**config.mk**
```make
export PLATFORM = ihp-sg13g2
export DESIGN_NAME = issue_select
export DESIGN_NICKNAME = d
export VERILOG_FILES = /design/src/rtl/issue_select_pkg.sv /design/src/rtl/issue_select_rr_arbiter.sv /design/src/rtl/issue_select.sv
export SDC_FILE = /design/constraint.sdc
export NUM_CORES = 1
export LEC_CHECK = 0
export BUFFER_PORTS_ARGS = -buffer_cell sg13g2_buf_2
export CAP_MARGIN = 5
export CORE_MARGIN = 20
export CORE_UTILIZATION = 45
export CTS_CLUSTER_DIAMETER = 30
export DETAILED_ROUTE_END_ITERATION = 6
export PLACE_DENSITY = 0.63
export SLEW_MARGIN = 5
export SYNTH_ARGS = -nofsm -noshare
export SYNTH_HDL_FRONTEND = slang
export SYNTH_SLANG_ARGS = --single-unit
export TNS_END_PERCENT = 20
```
**constraint.sdc**
```tcl
create_clock -name clk -period 2.1 [get_ports clk]
set_input_delay 0.105 -clock clk [delete_from_list [all_inputs] [get_ports clk]]
set_output_delay 0.105 -clock clk [all_outputs]
set_load 0.02 [all_outputs]
```
**src/rtl/issue_select_pkg.sv**
```systemverilog
// issue_select_pkg: shared core parameters for the issue/complete stage.
//   RS_ENTRIES  - reservation-station entries
//   NUM_FUS     - functional units (>= 2)
//   FU_W        - FU index width
//   FU_LATENCY  - execution latency of each FU in cycles (each >= 1)
//   LAT_W       - width of the per-FU latency counter
//   fu_state_t  - per-FU lifecycle: IDLE -> EXEC -> WAIT_RET -> IDLE
package issue_select_pkg;

    localparam int RS_ENTRIES = 4;
    localparam int NUM_FUS    = 2;
    localparam int FU_W       = $clog2(NUM_FUS);
    localparam int LAT_W      = 8;

    localparam int FU_LATENCY [NUM_FUS] = '{1, 3};

    typedef enum logic [1:0] {
        IDLE     = 2'd0,
        EXEC     = 2'd1,
        WAIT_RET = 2'd2
    } fu_state_t;

endpackage

```
**src/rtl/issue_select_rr_arbiter.sv**
```systemverilog
// rr_arbiter: combinational round-robin picker.
//   req       - request vector
//   ptr       - highest-priority index this cycle
//   gnt_idx   - first requester at or after ptr (wrapping)
//   gnt_valid - any request present
module rr_arbiter
#(
    parameter int N = 4
) (
    input  logic [N-1:0]         req,
    input  logic [$clog2(N)-1:0] ptr,
    output logic [$clog2(N)-1:0] gnt_idx,
    output logic                 gnt_valid
);
    import issue_select_pkg::*;

    localparam int W = $clog2(N);

    // Scan from farthest to nearest so the last hit (nearest to ptr) wins.
    always_comb begin
        gnt_idx   = '0;
        gnt_valid = 1'b0;
        for (int i = N - 1; i >= 0; i--) begin
            if (req[(int'(ptr) + i) % N]) begin
                gnt_idx   = W'((int'(ptr) + i) % N);
                gnt_valid = 1'b1;
            end
        end
    end

endmodule

```
**src/rtl/issue_select.sv**
```systemverilog
// issue_select: picks one ready RS entry per cycle for an idle FU, models the
// FU latency, broadcasts completion and serialises retires one per cycle.
//   clk, rst_n    - clock, async active-low reset
//   reqs          - per-entry ready-to-issue requests
//   entry_fu      - target FU of entry e at [e*FU_W +: FU_W]
//   grant/_valid  - registered grant (one cycle per grant)
//   ready_mask    - bit e*NUM_FUS+f pulses when entry e finishes on FU f
//   retire_entry/_valid - registered retire, one per cycle
//   fu_busy       - FU is not IDLE
module issue_select
#(
    parameter int RS_ENTRIES = issue_select_pkg::RS_ENTRIES,
    parameter int NUM_FUS    = issue_select_pkg::NUM_FUS,
    parameter int FU_W       = $clog2(NUM_FUS)
) (
    input  logic                          clk,
    input  logic                          rst_n,
    input  logic [RS_ENTRIES-1:0]         reqs,
    input  logic [RS_ENTRIES*FU_W-1:0]    entry_fu,
    output logic [$clog2(RS_ENTRIES)-1:0] grant,
    output logic                          grant_valid,
    output logic [RS_ENTRIES*NUM_FUS-1:0] ready_mask,
    output logic [$clog2(RS_ENTRIES)-1:0] retire_entry,
    output logic                          retire_valid,
    output logic [NUM_FUS-1:0]            fu_busy
);
    import issue_select_pkg::*;

    localparam int EW = $clog2(RS_ENTRIES);
    localparam int PW = $clog2(NUM_FUS);
    localparam int CW = PW + 1;

    fu_state_t             fu_state [NUM_FUS];
    logic [EW-1:0]         fu_entry [NUM_FUS];
    logic [NUM_FUS-1:0]    fu_grant, fu_done, fu_pop;

    logic [RS_ENTRIES-1:0] elig;
    logic [EW-1:0]         rr_ptr, sel_idx;
    logic                  sel_valid;
    logic [FU_W-1:0]       sel_fu;

    // Retire FIFO: one slot per FU is enough since an FU holds its slot
    // until retired.
    logic [EW-1:0]         q_entry   [NUM_FUS];
    logic [PW-1:0]         q_fu      [NUM_FUS];
    logic [PW-1:0]         push_slot [NUM_FUS];
    logic [PW-1:0]         wr_ptr, rd_ptr;
    logic [CW-1:0]         q_cnt, n_push;
    logic                  pop;

    logic [RS_ENTRIES*NUM_FUS-1:0] rm_next;

    // An entry qualifies only if its FU index names a real, idle FU; the
    // grant currently on the wire is masked because wakeup drops that
    // request one cycle late.
    always_comb begin
        elig = '0;
        for (int e = 0; e < RS_ENTRIES; e++) begin
            if (reqs[e] && !(grant_valid && int'(grant) == e)) begin
                for (int f = 0; f < NUM_FUS; f++) begin
                    if (int'(entry_fu[e*FU_W +: FU_W]) == f && fu_state[f] == IDLE)
                        elig[e] = 1'b1;
                end
            end
        end
    end

    rr_arbiter #(.N(RS_ENTRIES)) u_arb (
        .req       (elig),
        .ptr       (rr_ptr),
        .gnt_idx   (sel_idx),
        .gnt_valid (sel_valid)
    );

    assign sel_fu = entry_fu[int'(sel_idx)*FU_W +: FU_W];
    assign pop    = (q_cnt != '0);

    always_comb begin
        for (int f = 0; f < NUM_FUS; f++) begin
            fu_grant[f] = sel_valid && (int'(sel_fu) == f);
            fu_pop[f]   = pop && (int'(q_fu[rd_ptr]) == f);
        end
    end

    // Same-cycle completions land in consecutive slots, lowest FU first.
    always_comb begin
        int k;
        k = 0;
        for (int f = 0; f < NUM_FUS; f++) begin
            push_slot[f] = PW'((int'(wr_ptr) + k) % NUM_FUS);
            if (fu_done[f]) k++;
        end
        n_push = CW'(k);
    end

    always_comb begin
        rm_next = '0;
        for (int f = 0; f < NUM_FUS; f++)
            if (fu_done[f]) rm_next[int'(fu_entry[f])*NUM_FUS + f] = 1'b1;
    end

    for (genvar f = 0; f < NUM_FUS; f++) begin : g_fu
        fu_state_t        st;
        logic [LAT_W-1:0] cnt;
        logic [EW-1:0]    ent;

        always_ff @(posedge clk or negedge rst_n) begin
            if (!rst_n) begin
                st  <= IDLE;
                cnt <= '0;
                ent <= '0;
            end else begin
                case (st)
                    IDLE: if (fu_grant[f]) begin
                        st  <= EXEC;
                        cnt <= LAT_W'(FU_LATENCY[f]);
                        ent <= sel_idx;
                    end
                    EXEC: begin
                        if (cnt == LAT_W'(1)) st <= WAIT_RET;
                        else                  cnt <= cnt - LAT_W'(1);
                    end
                    WAIT_RET: if (fu_pop[f]) st <= IDLE;
                    default: st <= IDLE;
                endcase
            end
        end

        assign fu_state[f] = st;
        assign fu_entry[f] = ent;
        assign fu_done[f]  = (st == EXEC) && (cnt == LAT_W'(1));
        assign fu_busy[f]  = (st != IDLE);
    end

    always_ff @(posedge clk or negedge rst_n) begin
        if (!rst_n) begin
            grant       <= '0;
            grant_valid <= 1'b0;
            rr_ptr      <= '0;
            ready_mask  <= '0;
        end else begin
            grant_valid <= sel_valid;
            ready_mask  <= rm_next;
            if (sel_valid) begin
                grant  <= sel_idx;
                rr_ptr <= (int'(sel_idx) == RS_ENTRIES - 1) ? '0 : sel_idx + EW'(1);
            end
        end
    end

    // Items pushed this edge become poppable on the next one.
    always_ff @(posedge clk or negedge rst_n) begin
        if (!rst_n) begin
            wr_ptr       <= '0;
            rd_ptr       <= '0;
            q_cnt        <= '0;
            retire_valid <= 1'b0;
            retire_entry <= '0;
            for (int i = 0; i < NUM_FUS; i++) begin
                q_entry[i] <= '0;
                q_fu[i]    <= '0;
            end
        end else begin
            for (int f = 0; f < NUM_FUS; f++) begin
                if (fu_done[f]) begin
                    q_entry[push_slot[f]] <= fu_entry[f];
                    q_fu[push_slot[f]]    <= PW'(f);
                end
            end
            wr_ptr       <= PW'((int'(wr_ptr) + int'(n_push)) % NUM_FUS);
            q_cnt        <= q_cnt + n_push - CW'(pop);
            retire_valid <= pop;
            if (pop) begin
                retire_entry <= q_entry[rd_ptr];
                rd_ptr       <= (int'(rd_ptr) == NUM_FUS - 1) ? '0 : rd_ptr + PW'(1);
            end
        end
    end

endmodule

```
; ---- Word-level counts from Yosys, hierarchy flattened
; Index checks and enable logic that the tools add are counted.
; W data, S select, Z words.
[word_totals]
reg_bits = 50
input_bits = 10
output_inout_bits = 16
wordCells = 202
[classes]
addsub = 13
n_lt_le_gt_ge = 13
n_eq_ne = 18
n_shift = 1
n_mux = 75
bitwise = 16
reduce_logical = 47
[ops]
columns = op, count
row1 = $mux W8, 5
row2 = $mux W2, 19
row3 = $mux W1, 32
row4 = $pmux W8 S2, 2
row5 = $logic_and A1 B1 Y1, 26
row6 = $eq A8 B1 Y1 const B, 2
row7 = $lt A3 B4 Y1 const B, 4
row8 = $ne A2 B2 Y1 const B, 8
row9 = $sub A8 B1 Y8 const B, 2
row10 = $pmux W2 S3, 2
row11 = $reduce_and A3 Y1, 4
row12 = $reduce_bool A2 Y1, 5
row13 = $bmux W1 S2, 4
row14 = $bwmux W4, 2
row15 = $eq A2 B1 Y1 const B, 4
row16 = $eq A2 B2 Y1 const B, 4
row17 = $mux W4, 2
row18 = $or A8 B8 Y8, 1
row19 = $mux W7, 1
row20 = $ge A2 B2 Y1 const B, 3
row21 = $logic_not A2 Y1, 3
row22 = $not A1 Y1, 6
row23 = $not A1 Y2, 3
row24 = $reduce_or A2 Y1, 3
row25 = other kinds (24), 36

; ---- Logic depth before layout (Yosys ltp)
; Gate-level depths: netlist of the first run.
[logic_depth]
ltp_word = 17
mapped_depth = 10
depth_no_buf = 8

; ---- Hierarchy
; From an unflattened synthesis of the first run, not the netlist that was laid out.
[hier_totals]
cells_unflattened = 257
area_unflattened_um2 = 4499.7
[modules_own_cells]
columns = mod, instances, cells_per_inst, area_per_inst_um2, seq_area_each_um2
row1 = issue_select, 1, 244, 4365.4, 2449.4
row2 = rr_arbiter, 1, 13, 134.3, 0.0

; ---- Worst setup path before layout of the first run
; OpenSTA, ideal clock, no wires.
[synth_path]
kind = reg-to-reg
start = register grant[0]
end = register g_fu[1].cnt[3]
setup_ns = 0.129
arrival_time_ns = 1.545
required_ns = 1.971
slack_ns = 0.426
path_stages_with_launch = 9
n_path_buf = 0
synth_period_minus_slack_ns = 1.674
path_cell_list = dfrbpq_1 nand3_1 nand4_1 nand4_1 o21ai_1 mux2_1 a221oi_1 a21oi_1 o21ai_1
[synth_via]
elab_chain_len = 16
word_cells_on_any_way = 43
classes_between = eq/ne: 4 / shift: 1 / mux: 23 / reduce/logical: 15
[synth_lines]
columns = element, line
row1 = start: declaration, issue_select.sv:20  ; output logic [$clog2(RS_ENTRIES)-1:0] grant,
row2 = start signal: assignment, issue_select.sv:145  ; grant <= sel_idx;
row3 = "$eq A2 B2 Y1, or another cell as far along", issue_select.sv:59  ; if (reqs[e] && !(grant_valid && int'(grant) == e)) begin
row4 = $logic_and A1 B1 Y1, issue_select.sv:59
row5 = $logic_not A1 Y1, issue_select.sv:59
row6 = $logic_and A1 B1 Y1, issue_select.sv:59
row7 = $mux W1, issue_select.sv:59
row8 = $bmux W1 S2, issue_select_rr_arbiter.sv:24  ; if (req[(int'(ptr) + i) % N]) begin
row9 = $mux W1 (not written as such) (2 in series), issue_select_rr_arbiter.sv:24
row10 = $mux W2 (4 in series), issue_select_rr_arbiter.sv:24
row11 = $shiftx A4 B3 Y1, issue_select.sv:75  ; assign sel_fu = entry_fu[int'(sel_idx)*FU_W +: FU_W];
row12 = $logic_and A1 B1 Y1 *, issue_select.sv:80  ; fu_grant[f] = sel_valid && (int'(sel_fu) == f);
row13 = $ne A2 B2 Y1 (no source line) *, -
row14 = $reduce_and A3 Y1 (no source line) *, -
row15 = end signal: assignment, issue_select.sv:116  ; cnt <= LAT_W'(FU_LATENCY[f]);
row16 = end signal: assignment, issue_select.sv:121  ; else cnt <= cnt - LAT_W'(1);
row17 = end: declaration, issue_select.sv:104  ; logic [LAT_W-1:0] cnt;
; Mark *: on every way between the ends. The rest lies on a longest branch, timed or not. The select of a mux whose other input is x is not followed.
; A chain may end at the register's enable or synchronous reset.

; ---- Worst setup path after layout of the first run
[layout_path]
start = register grant[0]
end = register g_fu[0].cnt[3]
[layout_via]
elab_chain_len = 17
word_cells_on_any_way = 44
classes_between = eq/ne: 4 / shift: 1 / mux: 23 / bitwise: 1 / reduce/logical: 15
[layout_lines]
columns = element, line
row1 = "$eq A2 B2 Y1, or another cell as far along", issue_select.sv:59
row2 = $logic_and A1 B1 Y1, issue_select.sv:59
row3 = $logic_not A1 Y1, issue_select.sv:59
row4 = $logic_and A1 B1 Y1, issue_select.sv:59
row5 = $mux W1, issue_select.sv:59
row6 = $bmux W1 S2, issue_select_rr_arbiter.sv:24
row7 = $mux W1 (not written as such) (2 in series), issue_select_rr_arbiter.sv:24
row8 = $mux W2 (4 in series), issue_select_rr_arbiter.sv:24
row9 = $shiftx A4 B3 Y1, issue_select.sv:75
row10 = $not A1 Y1, issue_select.sv:80
row11 = $logic_and A1 B1 Y1 *, issue_select.sv:80
row12 = $ne A2 B2 Y1 (no source line) *, -
row13 = $reduce_and A3 Y1 (no source line) *, -
row14 = end signal: assignment, issue_select.sv:116
row15 = end signal: assignment, issue_select.sv:121
row16 = end: declaration, issue_select.sv:104
; Marks and branches as above.

==> results of run 1 <==
logic make-up after synthesis:
group                     count (synthesis)
DFF                                      50
AOI/OAI and AO/OA                        79
buffers and inverters                    32
xor gates and xnor gates                  5
and+or+nand+nor                         113
muxes                                     5
cell usage after synthesis (all sizes together):
| cell | number |
|---|---|
| a21o | 7 |
| a21oi | 21 |
| a221oi | 7 |
| a22oi | 11 |
| and2 | 9 |
| and3 | 2 |
| buf | 6 |
| dfrbpq | 50 |
| inv | 26 |
| mux2 | 5 |
| nand2 | 24 |
| nand2b | 5 |
| nand3 | 10 |
| nand3b | 4 |
| nand4 | 4 |
| nor2 | 25 |
| nor2b | 6 |
| nor3 | 17 |
| nor4 | 3 |
| o21ai | 33 |
| or2 | 4 |
| xnor2 | 5 |
registers in the layout, indices dropped and copies added (netlist names), 2 cells and up:
name,count
q_cnt,2
g_fu.st,4
rr_ptr,2
q_fu,2
ready_mask,8
g_fu.cnt,16
q_entry,4
retire_entry,2
g_fu.ent,4
grant,2
per-stage QoR:
step / worst slack [ns] / total power [µW]
after detailed placement: 0.238 / 1540
after floorplan: 0.426 / 1490
after CTS: 0.212 / 1920
after global routing: 0.0316 / 1980
final: 0.206 / 1910
after global placement: 0.341 / 1540
cell type report:
class                   instances  area, µm²  share of cell area
clock buffers                   9        131              0.0259
flip-flops and latches         50       2450               0.485
multi-input cells             202       1950               0.387
inverters                      26        142              0.0280
clock inverters                 6       32.7             0.00647
repair buffers                 40        341              0.0676
worst max path at each step:
stage / end / slack (ns) / cells past startpoint
after global routing: g_fu[0].cnt[3]$_DFFE_PN0P_ / 0.03 / 8
after detailed placement: g_fu[0].cnt[3]$_DFFE_PN0P_ / 0.24 / 8
after CTS: g_fu[0].cnt[3]$_DFFE_PN0P_ / 0.21 / 8
after global placement: g_fu[1].cnt[3]$_DFFE_PN0P_ / 0.34 / 9
final: g_fu[0].cnt[3]$_DFFE_PN0P_ / 0.21 / 8
after floorplan: g_fu[1].cnt[3]$_DFFE_PN0P_ / 0.43 / 8
critical path, stage by stage, from the launching register on:
cell and delay (ns):
dfrbpq_1 0.24, nand3_1 0.15, nand4_1 0.10, nand4_1 0.25
o21ai_1 0.25, a22oi_1 0.20, a221oi_1 0.39, o21ai_1 0.15
nand2_1 0.05
report_power, final:
part	switching (µW)	internal, µW
Clock	216	167
Combinational	73.9	53.1
Sequential	38.6	1360
Total	328	1580
cells in the final DEF, fill, tap and decap left out:
cell type and count:
nand4_1 4, mux2_1 5, buf_2 28, nand2_1 24, nor3_1 16, inv_1 32
nor2_2 1, buf_4 9, a22oi_1 11, o21ai_1 33, a221oi_1 7, or2_1 4
and2_1 9, dfrbpq_1 50, nor3_2 1, nor2b_1 6, xnor2_1 5, a21oi_1 20
nand3b_1 4, a21o_1 7, buf_1 12, and3_1 2, a21oi_2 1, nor4_1 3
nand3_1 10, nor2_1 24, nand2b_1 5
per-layer routing:
layer   share of wire  wire [µm]  vias up
Metal1              -          -     1124
Metal2           0.53       4210      966
Metal3           0.45       3580       27
Metal4          0.014        109        4
Metal5         0.0018         14        -
==> flow_metrics.env, run 1 <==
export IMPL_cp_required_ns=2.22
export IMPL_synth_simple_area_share=0.213
export IMPL_grt_pass1_vias=2177
export IMPL_ys_ff_latch=50
export IMPL_placedInstanceArea_um2=4880
export IMPL_final_core_util=0.509
export IMPL_numClockSinks=50
export IMPL_syn_avg_cell_area_um2=16.2
export IMPL_post_route_min_period_ns=1.89
export IMPL_p_per_area_nw_per_um2=378
export IMPL_synth_top_area_share=0.532
export IMPL_relSlewSlack=0.841
export IMPL_final_cells=333
export IMPL_clk_latency_ns=0.24
export IMPL_fin_area_um2=5050
export IMPL_dieArea_um2=19900
export IMPL_synth_xor_area_frac=0.0158
export IMPL_crit_start="grant[0]$_DFFE_PN0P_"
export IMPL_grt_use_total=0.0579
export IMPL_synthMuxAreaShare=0.0197
export IMPL_peakVddDrop_mv=2.43
export IMPL_num_antenna_cells=0
export IMPL_first_iter_violations=181
export IMPL_tightest_slew_ns=0.398
export IMPL_grt_start_max_net_pins=9
export IMPL_cts_setup_buffers=0
export IMPL_grt_overflow_total=0
export IMPL_antenna_found_initial=0
export IMPL_busiest_layer="Metal2"
export IMPL_setup_violations=0
export IMPL_timing_hold_ws_ns=0.108
export IMPL_cp_start_kind="register"
export IMPL_maxSlewViolCount=0
export IMPL_finalHoldViolCount=0
export IMPL_clkTransAtPathRegs_ns=0.05
export IMPL_synth_comb_area_leader="simple AND/OR/NAND/NOR gates"
export IMPL_fillers=599
export IMPL_avgViaCountPerCell=6.37
export IMPL_grtUsagemetal4=0
export IMPL_dp_hpwl_um=6000
export IMPL_core_um2=9910
export IMPL_synth_compound_area_frac=0.175
export IMPL_portBuffers=25
export IMPL_htree_levels=3
export IMPL_yosysWarnings=1
export IMPL_cts_resized_gates=0
export IMPL_vias=2121
export IMPL_metal3_usage=0.0929
export IMPL_fmax_mhz=528
export IMPL_cp_data_arrival_time_ns=2.01
export IMPL_dp_cells=318
export IMPL_drt_first_pass_iters=4
export IMPL_setup_tns_ns=0
export IMPL_layout_drive_gt1_share=0.120
export IMPL_start_util=0.465
export IMPL_pin_count=26
export IMPL_cts_root_buf="buf_4"
export IMPL_timing_worst_setup_path_type="reg2reg"
export IMPL_rsz0062_at_grt="false"
export IMPL_syn2layout_area_growth_pct=9.62
export IMPL_seq_area_frac_synth=0.532
export IMPL_drc_errors=0
export IMPL_synth_cells=284
export IMPL_end_kind="register"
export IMPL_numCtsBuffers=9
export IMPL_synthTopCellsByArea="dfrbpq_1, o21ai_1, a21oi_1"
export IMPL_crit_fanout=6
export IMPL_drv_fanout=0
export IMPL_cts_hold_buf=0
export IMPL_metal2_usage=0.145
export IMPL_die_w_um=141
export IMPL_status="complete, no violations"
export IMPL_gp_congestion=0.480
export IMPL_die_y_um=141
export IMPL_worst_clock_skew_ns=0.00841
export IMPL_row_count=26
export IMPL_r2r_slack_ns=0.21
export IMPL_taps=0
export IMPL_synth_top_cell_by_area="dfrbpq_1"
export IMPL_grt_pass1_wl_um=12900
export IMPL_holdCritPathClass="in2async"
export IMPL_cap_violations=0
export IMPL_min_period_over_period=0.902
export IMPL_avgRoutedWirePerCell_um=23.8
export IMPL_rr_worst_depth=8
export IMPL_detail_route_antenna_nets=0
export IMPL_netlist_cell_type_count=27
export IMPL_layout_nets=339
export IMPL_cts_tree="built"
export IMPL_netlist_area_um2=4600
export IMPL_timing_rr_end="g_fu[0].cnt[3]$_DFFE_PN0P_"
export IMPL_routed_wl_um=7910
export IMPL_clk_path_buf_depth=2
export IMPL_p_leak_uw=0.318
export IMPL_r2r_start="grant[0]$_DFFE_PN0P_"
export IMPL_syn_num_nets=294
Note: power is estimated with default switching activity, not from simulation.
==> run 2: changes to the inputs <==
--- a/config.mk
+++ b/config.mk
@@ -5,13 +5,14 @@
 export SDC_FILE = /design/constraint.sdc
 export NUM_CORES = 1
 export LEC_CHECK = 0
+export ABC_AREA = 1
 export BUFFER_PORTS_ARGS = -buffer_cell sg13g2_buf_2
 export CAP_MARGIN = 5
 export CORE_MARGIN = 20
-export CORE_UTILIZATION = 45
+export CORE_UTILIZATION = 35
 export CTS_CLUSTER_DIAMETER = 30
 export DETAILED_ROUTE_END_ITERATION = 6
-export PLACE_DENSITY = 0.63
+export PLACE_DENSITY = 0.51
 export SLEW_MARGIN = 5
 export SYNTH_ARGS = -nofsm -noshare
 export SYNTH_HDL_FRONTEND = slang
==> flow_metrics.env, run 2 <==
export IMPL_status="complete, no violations"
export IMPL_start_util=0.363
export IMPL_final_cell_mix="nand2_1, inv_1, dfrbpq_1, nand3_1, nor2_1"
export IMPL_path_buf_inv=2
export IMPL_power_switching_share=0.140
export IMPL_wl_metal2_um=4340
export IMPL_busiest_layer="Metal2"
export IMPL_cp_top_family="simple AND/OR/NAND/NOR gates"
export IMPL_drv_fanout=0
export IMPL_gp_congestion=0.460
export IMPL_layout_nets=396
export IMPL_grt_start_max_net_pins=9
export IMPL_grt_use_total=0.0455
export IMPL_die_w_um=157
export IMPL_synth_simple_area_share=0.335
export IMPL_antenna_found_initial=0
export IMPL_cpPeakStageDelay_ns=0.24
export IMPL_yosysWarnings=1
export IMPL_synthTopCellsByArea="dfrbpq_1, nand2_1, nand3_1"
export IMPL_setup_violations=0
export IMPL_numClockSinks=50
export IMPL_timing_hold_ws_ns=0.0957
export IMPL_r2r_start="grant[1]$_DFFE_PN0P_"
export IMPL_first_iter_violations=110
export IMPL_synth_ff_type="dfrbpq_1"
export IMPL_synth_top_area_share=0.508
export IMPL_rr_worst_depth=15
export IMPL_cp_common_cell="nand3_1"
export IMPL_p_int_uw=1420
export IMPL_drt_first_pass_iters=4
export IMPL_maxSlewViolCount=0
export IMPL_crit_fanout=8
export IMPL_grt_overflow_total=0
export IMPL_cts_root_buf="buf_4"
export IMPL_taps=0
export IMPL_cp_required_ns=2.22
export IMPL_clkTransAtPathRegs_ns=0.05
export IMPL_avgRoutedWirePerCell_um=20.2
export IMPL_cts_hold_buf=0
export IMPL_multi_input_area_um2=2060
export IMPL_ys_ff_latch=50
export IMPL_metal3_length_um=3370
export IMPL_dp_hpwl_um=6170
export IMPL_cap_violations=0
export IMPL_synth_compound_area_frac=0.0658
export IMPL_power_share_sequential=0.753
export IMPL_p_per_area_nw_per_um2=314
export IMPL_r2r_slack_ns=0.35
export IMPL_clk_latency_ns=0.23
export IMPL_timing_rr_end="g_fu[0].cnt[4]$_DFFE_PN0P_"
export IMPL_cts_tree="built"
export IMPL_drc_errors=0
export IMPL_synth_cells=339
export IMPL_ff_latch_area_um2=2450
export IMPL_cp_cell_sequence="nor2b_1 -> nor2b_1 -> nand3_1 -> nand2_2 -> nand2_1 -> inv_1 -> nor2_1 -> nand3_1 -> nand3_1 -> nand2_1 -> nand2_2 -> nand3_1 -> buf_1 -> nand3_1 -> nand2_1"
export IMPL_synth_most_common_cell="nand2_1"
export IMPL_synth_common_cells="nand2_1, dfrbpq_1, nand3_1"
export IMPL_cts_resized_gates=0
export IMPL_portBuffers=25
export IMPL_grt_pass1_wl_um=12700
export IMPL_end_kind="register"
export IMPL_rsz0062_at_grt="false"
export IMPL_tightest_slew_ns=0.295
export IMPL_clock_power_share=0.231
export IMPL_core_um2=13300
export IMPL_htree_levels=3
export IMPL_metal2_usage=0.113
export IMPL_worst_clock_skew_ns=0.00439
export IMPL_regMostFlops="g_fu.cnt"
export IMPL_top_regs="g_fu.cnt (16), ready_mask (8)"
export IMPL_cp_slowest_cell="dfrbpq_1"
export IMPL_setup_tns_ns=0
export IMPL_num_antenna_cells=0
export IMPL_min_period_over_period=0.832
export IMPL_dieArea_um2=24800
export IMPL_final_common_cell="nand2_1"
export IMPL_netlist_cell_type_count=25
export IMPL_layout_drive_gt1_share=0.133
export IMPL_largest_reg_flops=16
export IMPL_cp_start_kind="register"
export IMPL_post_route_min_period_ns=1.75
export IMPL_detail_route_antenna_nets=0
export IMPL_synth_xor_area_frac=0.0271
export IMPL_clk_path_buf_depth=2
export IMPL_avgViaCountPerCell=5.63
export IMPL_synth_top_cell_by_area="dfrbpq_1"
export IMPL_metal4WireLength_um=150
export IMPL_syn_avg_cell_area_um2=14.2
export IMPL_metal3_usage=0.0723
export IMPL_netlist_area_um2=4820
export IMPL_pin_count=26
export IMPL_grtUsagemetal4=0.00112
export IMPL_grt_pass1_vias=2184
export IMPL_holdCritPathClass="in2async"
export IMPL_syn2layout_area_growth_pct=9.21
export IMPL_routed_wl_um=7870
export IMPL_finalHoldViolCount=0
export IMPL_vias=2195
export IMPL_fmax_mhz=572
export IMPL_timing_worst_setup_path_type="reg2reg"
export IMPL_seq_area_frac_synth=0.508
export IMPL_numCtsBuffers=9
export IMPL_syn_num_nets=349
export IMPL_combinationalPowerShare=0.017
export IMPL_relSlewSlack=0.882
export IMPL_die_y_um=157
export IMPL_cp_data_arrival_time_ns=1.87
export IMPL_peakVddDrop_mv=3.19
export IMPL_row_count=30
export IMPL_synthMuxAreaShare=0
export IMPL_synth_comb_area_leader="simple AND/OR/NAND/NOR gates"
export IMPL_cts_setup_buffers=0
export IMPL_fillers=875
export IMPL_p_leak_uw=0.512
export IMPL_p_sw_uw=232
run 2: changes by cell type after synthesis, sizes merged, moves of 9 or more:
cell / previous run / this run
nor2: 25 / 37
nor3: 17 / 8
a21oi: 21 / 10
nand2: 24 / 88
nand3: 10 / 49
inv: 26 / 46
o21ai: 33 / 18
run 2: worst max-delay path by stage:
stage | start | end | cells after the start
finish | grant[1]$_DFFE_PN0P_ | g_fu[0].cnt[4]$_DFFE_PN0P_ | 15
CTS | g_fu[0].st[1]$_DFFE_PN0P_ | g_fu[0].cnt[5]$_DFFE_PN0P_ | 15
global route | grant[0]$_DFFE_PN0P_ | g_fu[0].cnt[3]$_DFFE_PN0P_ | 16
global placement | grant[0]$_DFFE_PN0P_ | g_fu[0].cnt[4]$_DFFE_PN0P_ | 16
floorplan | grant[0]$_DFFE_PN0P_ | g_fu[0].cnt[1]$_DFFE_PN0P_ | 16
detailed placement | g_fu[0].st[1]$_DFFE_PN0P_ | g_fu[0].cnt[0]$_DFFE_PN0P_ | 15
run 2: cells by family after synthesis:
| family | Yosys count |
|---|---|
| DFF | 50 |
| buffers and inverters | 50 |
| xor gates and xnor gates | 9 |
| AOI/OAI and AO/OA | 33 |
| and+or+nand+nor | 197 |
run 2: area by class of cell:
cell class / count / area share
multi-input combinational: 239 / 0.392
timing repair buffer: 40 / 0.0647
sequential: 50 / 0.465
inverter: 46 / 0.0479
clock inverter: 6 / 0.00620
clock buffer: 9 / 0.0248
run 2: metrics by stage:
step                 util  power [µW]  worst slack [ns]  cells  area (µm²)
floorplan               -        1270             0.626    339        4820
global placement    0.384        1290             0.331    375        5110
detailed placement  0.384        1290             0.343    375        5110
CTS                 0.397        1670             0.330    390        5270
global route        0.397        1700            0.0935    390        5270
finish              0.397        1650             0.353    390        5270
run 2: power groups by stage:
stage          logic (µW)  registers [µW]  clock network, µW
2_1_floorplan        5.25            1260                  0
3_3_place_gp         28.3            1260                  0
3_5_place_dp         28.0            1260                  0
4_1_cts              28.1            1240                398
5_1_grt              30.5            1240                433
6_report             27.4            1240                382
run 2: per-layer routing:
layer   share of wire  up-vias
Metal1              -     1217
Metal2           0.55      954
Metal3           0.43       24
Metal5              0        -
Metal4          0.019        0
==> run 3: changes to the inputs <==
--- a/config.mk
+++ b/config.mk
@@ -5,7 +5,7 @@
 export SDC_FILE = /design/constraint.sdc
 export NUM_CORES = 1
 export LEC_CHECK = 0
-export ABC_AREA = 1
+export ABC_AREA = 0
 export BUFFER_PORTS_ARGS = -buffer_cell sg13g2_buf_2
 export CAP_MARGIN = 5
 export CORE_MARGIN = 20
==> constraint.sdc (replaced) <==
create_clock -name clk -period 1.7 [get_ports clk]
set_input_delay 0.085 -clock clk [delete_from_list [all_inputs] [get_ports clk]]
set_output_delay 0.085 -clock clk [all_outputs]
set_load 0.02 [all_outputs]
==> flow_metrics.env, run 3 (synthesized netlist as in run 1, its figures left out) <==
export IMPL_status="complete, no violations"
export IMPL_worst_clock_skew_ns=0.00419
export IMPL_routed_wl_um=8320
export IMPL_p_int_uw=1960
export IMPL_vias=2175
export IMPL_timing_worst_setup_path_type="reg2reg"
export IMPL_cp_start_kind="register"
export IMPL_core_um2=12500
export IMPL_setup_tns_ns=0
export IMPL_dp_hpwl_um=6290
export IMPL_drt_first_pass_iters=4
export IMPL_ff_latch_area_um2=2450
export IMPL_cp_top_family="compound AO/OA/AOI/OAI gates"
export IMPL_cap_violations=0
export IMPL_layout_nets=364
export IMPL_cpPeakStageDelay_ns=0.24
export IMPL_peakVddDrop_mv=3.38
export IMPL_clk_latency_ns=0.23
export IMPL_num_antenna_cells=0
export IMPL_avgRoutedWirePerCell_um=23.2
export IMPL_drc_errors=0
export IMPL_cp_slowest_cell="a221oi_1"
export IMPL_detail_route_antenna_nets=0
export IMPL_final_cell_mix="dfrbpq_1, buf_1, o21ai_1, inv_1, buf_2"
export IMPL_clkTransAtPathRegs_ns=0.05
export IMPL_row_count=29
export IMPL_relSlewSlack=0.846
export IMPL_power_switching_share=0.171
export IMPL_clk_path_buf_depth=2
export IMPL_tightest_slew_ns=0.387
export IMPL_multi_input_area_um2=1960
export IMPL_avgViaCountPerCell=6.08
export IMPL_grt_start_max_net_pins=9
export IMPL_metal3_length_um=3900
export IMPL_placedInstanceArea_um2=5020
export IMPL_min_period_over_period=0.934
export IMPL_dp_cells=337
export IMPL_portBuffers=25
export IMPL_cp_depth=9
export IMPL_taps=0
export IMPL_path_buf_inv=1
export IMPL_setup_violations=0
export IMPL_grt_pass1_wl_um=13100
export IMPL_metal4WireLength_um=133
export IMPL_die_y_um=155
export IMPL_final_common_cell="dfrbpq_1"
export IMPL_antenna_found_initial=0
export IMPL_holdCritPathClass="in2async"
export IMPL_grt_pass1_vias=2230
export IMPL_rsz0062_at_grt="false"
export IMPL_maxSlewViolCount=0
export IMPL_layout_drive_gt1_share=0.126
export IMPL_rr_worst_depth=9
export IMPL_crit_fanout=6
export IMPL_htree_levels=3
export IMPL_grt_overflow_total=0
export IMPL_fillers=794
export IMPL_fin_area_um2=5240
export IMPL_finalHoldViolCount=0
export IMPL_drv_fanout=0
export IMPL_cp_cell_sequence="nor2_2 -> nand4_1 -> and2_1 -> a221oi_1 -> a21oi_2 -> a221oi_1 -> buf_2 -> a21oi_1 -> o21ai_1"
export IMPL_numClockSinks=50
export IMPL_start_util=0.368
export IMPL_end_kind="register"
export IMPL_gp_congestion=0.487
export IMPL_final_core_util=0.419
export IMPL_power_share_sequential=0.732
export IMPL_final_cells=358
export IMPL_combinationalPowerShare=0.070
export IMPL_cts_root_buf="buf_4"
export IMPL_regMostFlops="g_fu.cnt"
export IMPL_post_route_min_period_ns=1.59
export IMPL_cp_common_cell="a221oi_1"
export IMPL_top_regs="g_fu.cnt (16), ready_mask (8)"
export IMPL_wl_metal2_um=4290
export IMPL_grt_use_total=0.0477
export IMPL_cp_data_arrival_time_ns=1.70
export IMPL_post_place_ws_ns=0.0684
export IMPL_numCtsBuffers=9
export IMPL_first_iter_violations=119
export IMPL_p_sw_uw=402
export IMPL_cts_tree="built"
export IMPL_largest_reg_flops=16
export IMPL_die_w_um=155
export IMPL_syn2layout_area_growth_pct=13.9
export IMPL_pin_count=26
export IMPL_cp_required_ns=1.81
export IMPL_fin_ws_ns=0.111
export IMPL_clock_power_share=0.199
export IMPL_fmax_mhz=630
export IMPL_p_per_area_nw_per_um2=450
export IMPL_p_leak_uw=0.472
export IMPL_dieArea_um2=23900
==> run 3: cell types whose count changed in the layout (fill, tap and decap cells not counted), sizes merged, moves of 12 or more <==
cell and delta:
nand3 -39, buf +25, nand2 -64, inv -20, o21ai +15, nor2 -12
==> run 3: what timing repair did <==
| action | 4_1_cts | 5_1_grt |
|---|---|---|
| setup endpoints to repair | 0 | 14 |
| hold buffers | 0 | 0 |
| gates resized for setup | 0 | 5 |
| setup buffers | 0 | 6 |
==> run 3: routing by layer <==
| metal | global-route usage | part of all wire | vias to the layer above |
|---|---|---|---|
| Metal1 | - | - | 1174 |
| Metal5 | 0 | 0 | - |
| Metal4 | 0 | 0.016 | 0 |
| Metal3 | 0.0823 | 0.47 | 38 |
| Metal2 | 0.112 | 0.52 | 963 |
==> run 3: path summary, 6_finish.rpt <==
| kind | slack, ns | startpoint | to |
|---|---|---|---|
| worst max-delay path | 0.11 | g_fu[1].st[1]$_DFFE_PN0P_ | g_fu[1].cnt[3]$_DFFE_PN0P_ |
| worst min-delay path | 0.07 | rst_n | grant[1]$_DFFE_PN0P_ |
| worst max register to register | 0.11 | g_fu[1].st[1]$_DFFE_PN0P_ | g_fu[1].cnt[3]$_DFFE_PN0P_ |
| worst min register to register | 0.28 | retire_entry[1]$_DFFE_PN0P_ | retire_entry[1]$_DFFE_PN0P_ |
| max in group asynchronous | 1.09 | rst_n | rd_ptr$_DFFE_PN0P_ |
| min in group clk | 0.14 | entry_fu[3] | g_fu[0].ent[1]$_DFFE_PN0P_ |
==> run 3: area by class of cell <==
cell class | instances | share of cell area
multi-input cells | 202 | 0.374
repair buffers | 65 | 0.100
inverters | 26 | 0.0270
flip-flops and latches | 50 | 0.468
clock inverters | 6 | 0.00623
clock buffers | 9 | 0.0249
==> run 3: metrics by stage <==
step	power, µW	hold slack (ns)
6_report	2360	0.0718
5_1_grt	2440	0.0532
4_1_cts	2380	0.0647
3_5_place_dp	1910	0.275
3_3_place_gp	1910	0.271
2_1_floorplan	1840	0.182
==> run 3: power by group through the flow <==
stage          logic, µW  clock network, µW  registers (µW)
6_report             164                469            1730
5_1_grt              186                526            1730
4_1_cts              163                487            1730
3_5_place_dp         162                  0            1750
3_3_place_gp         163                  0            1750
2_1_floorplan       97.1                  0            1740
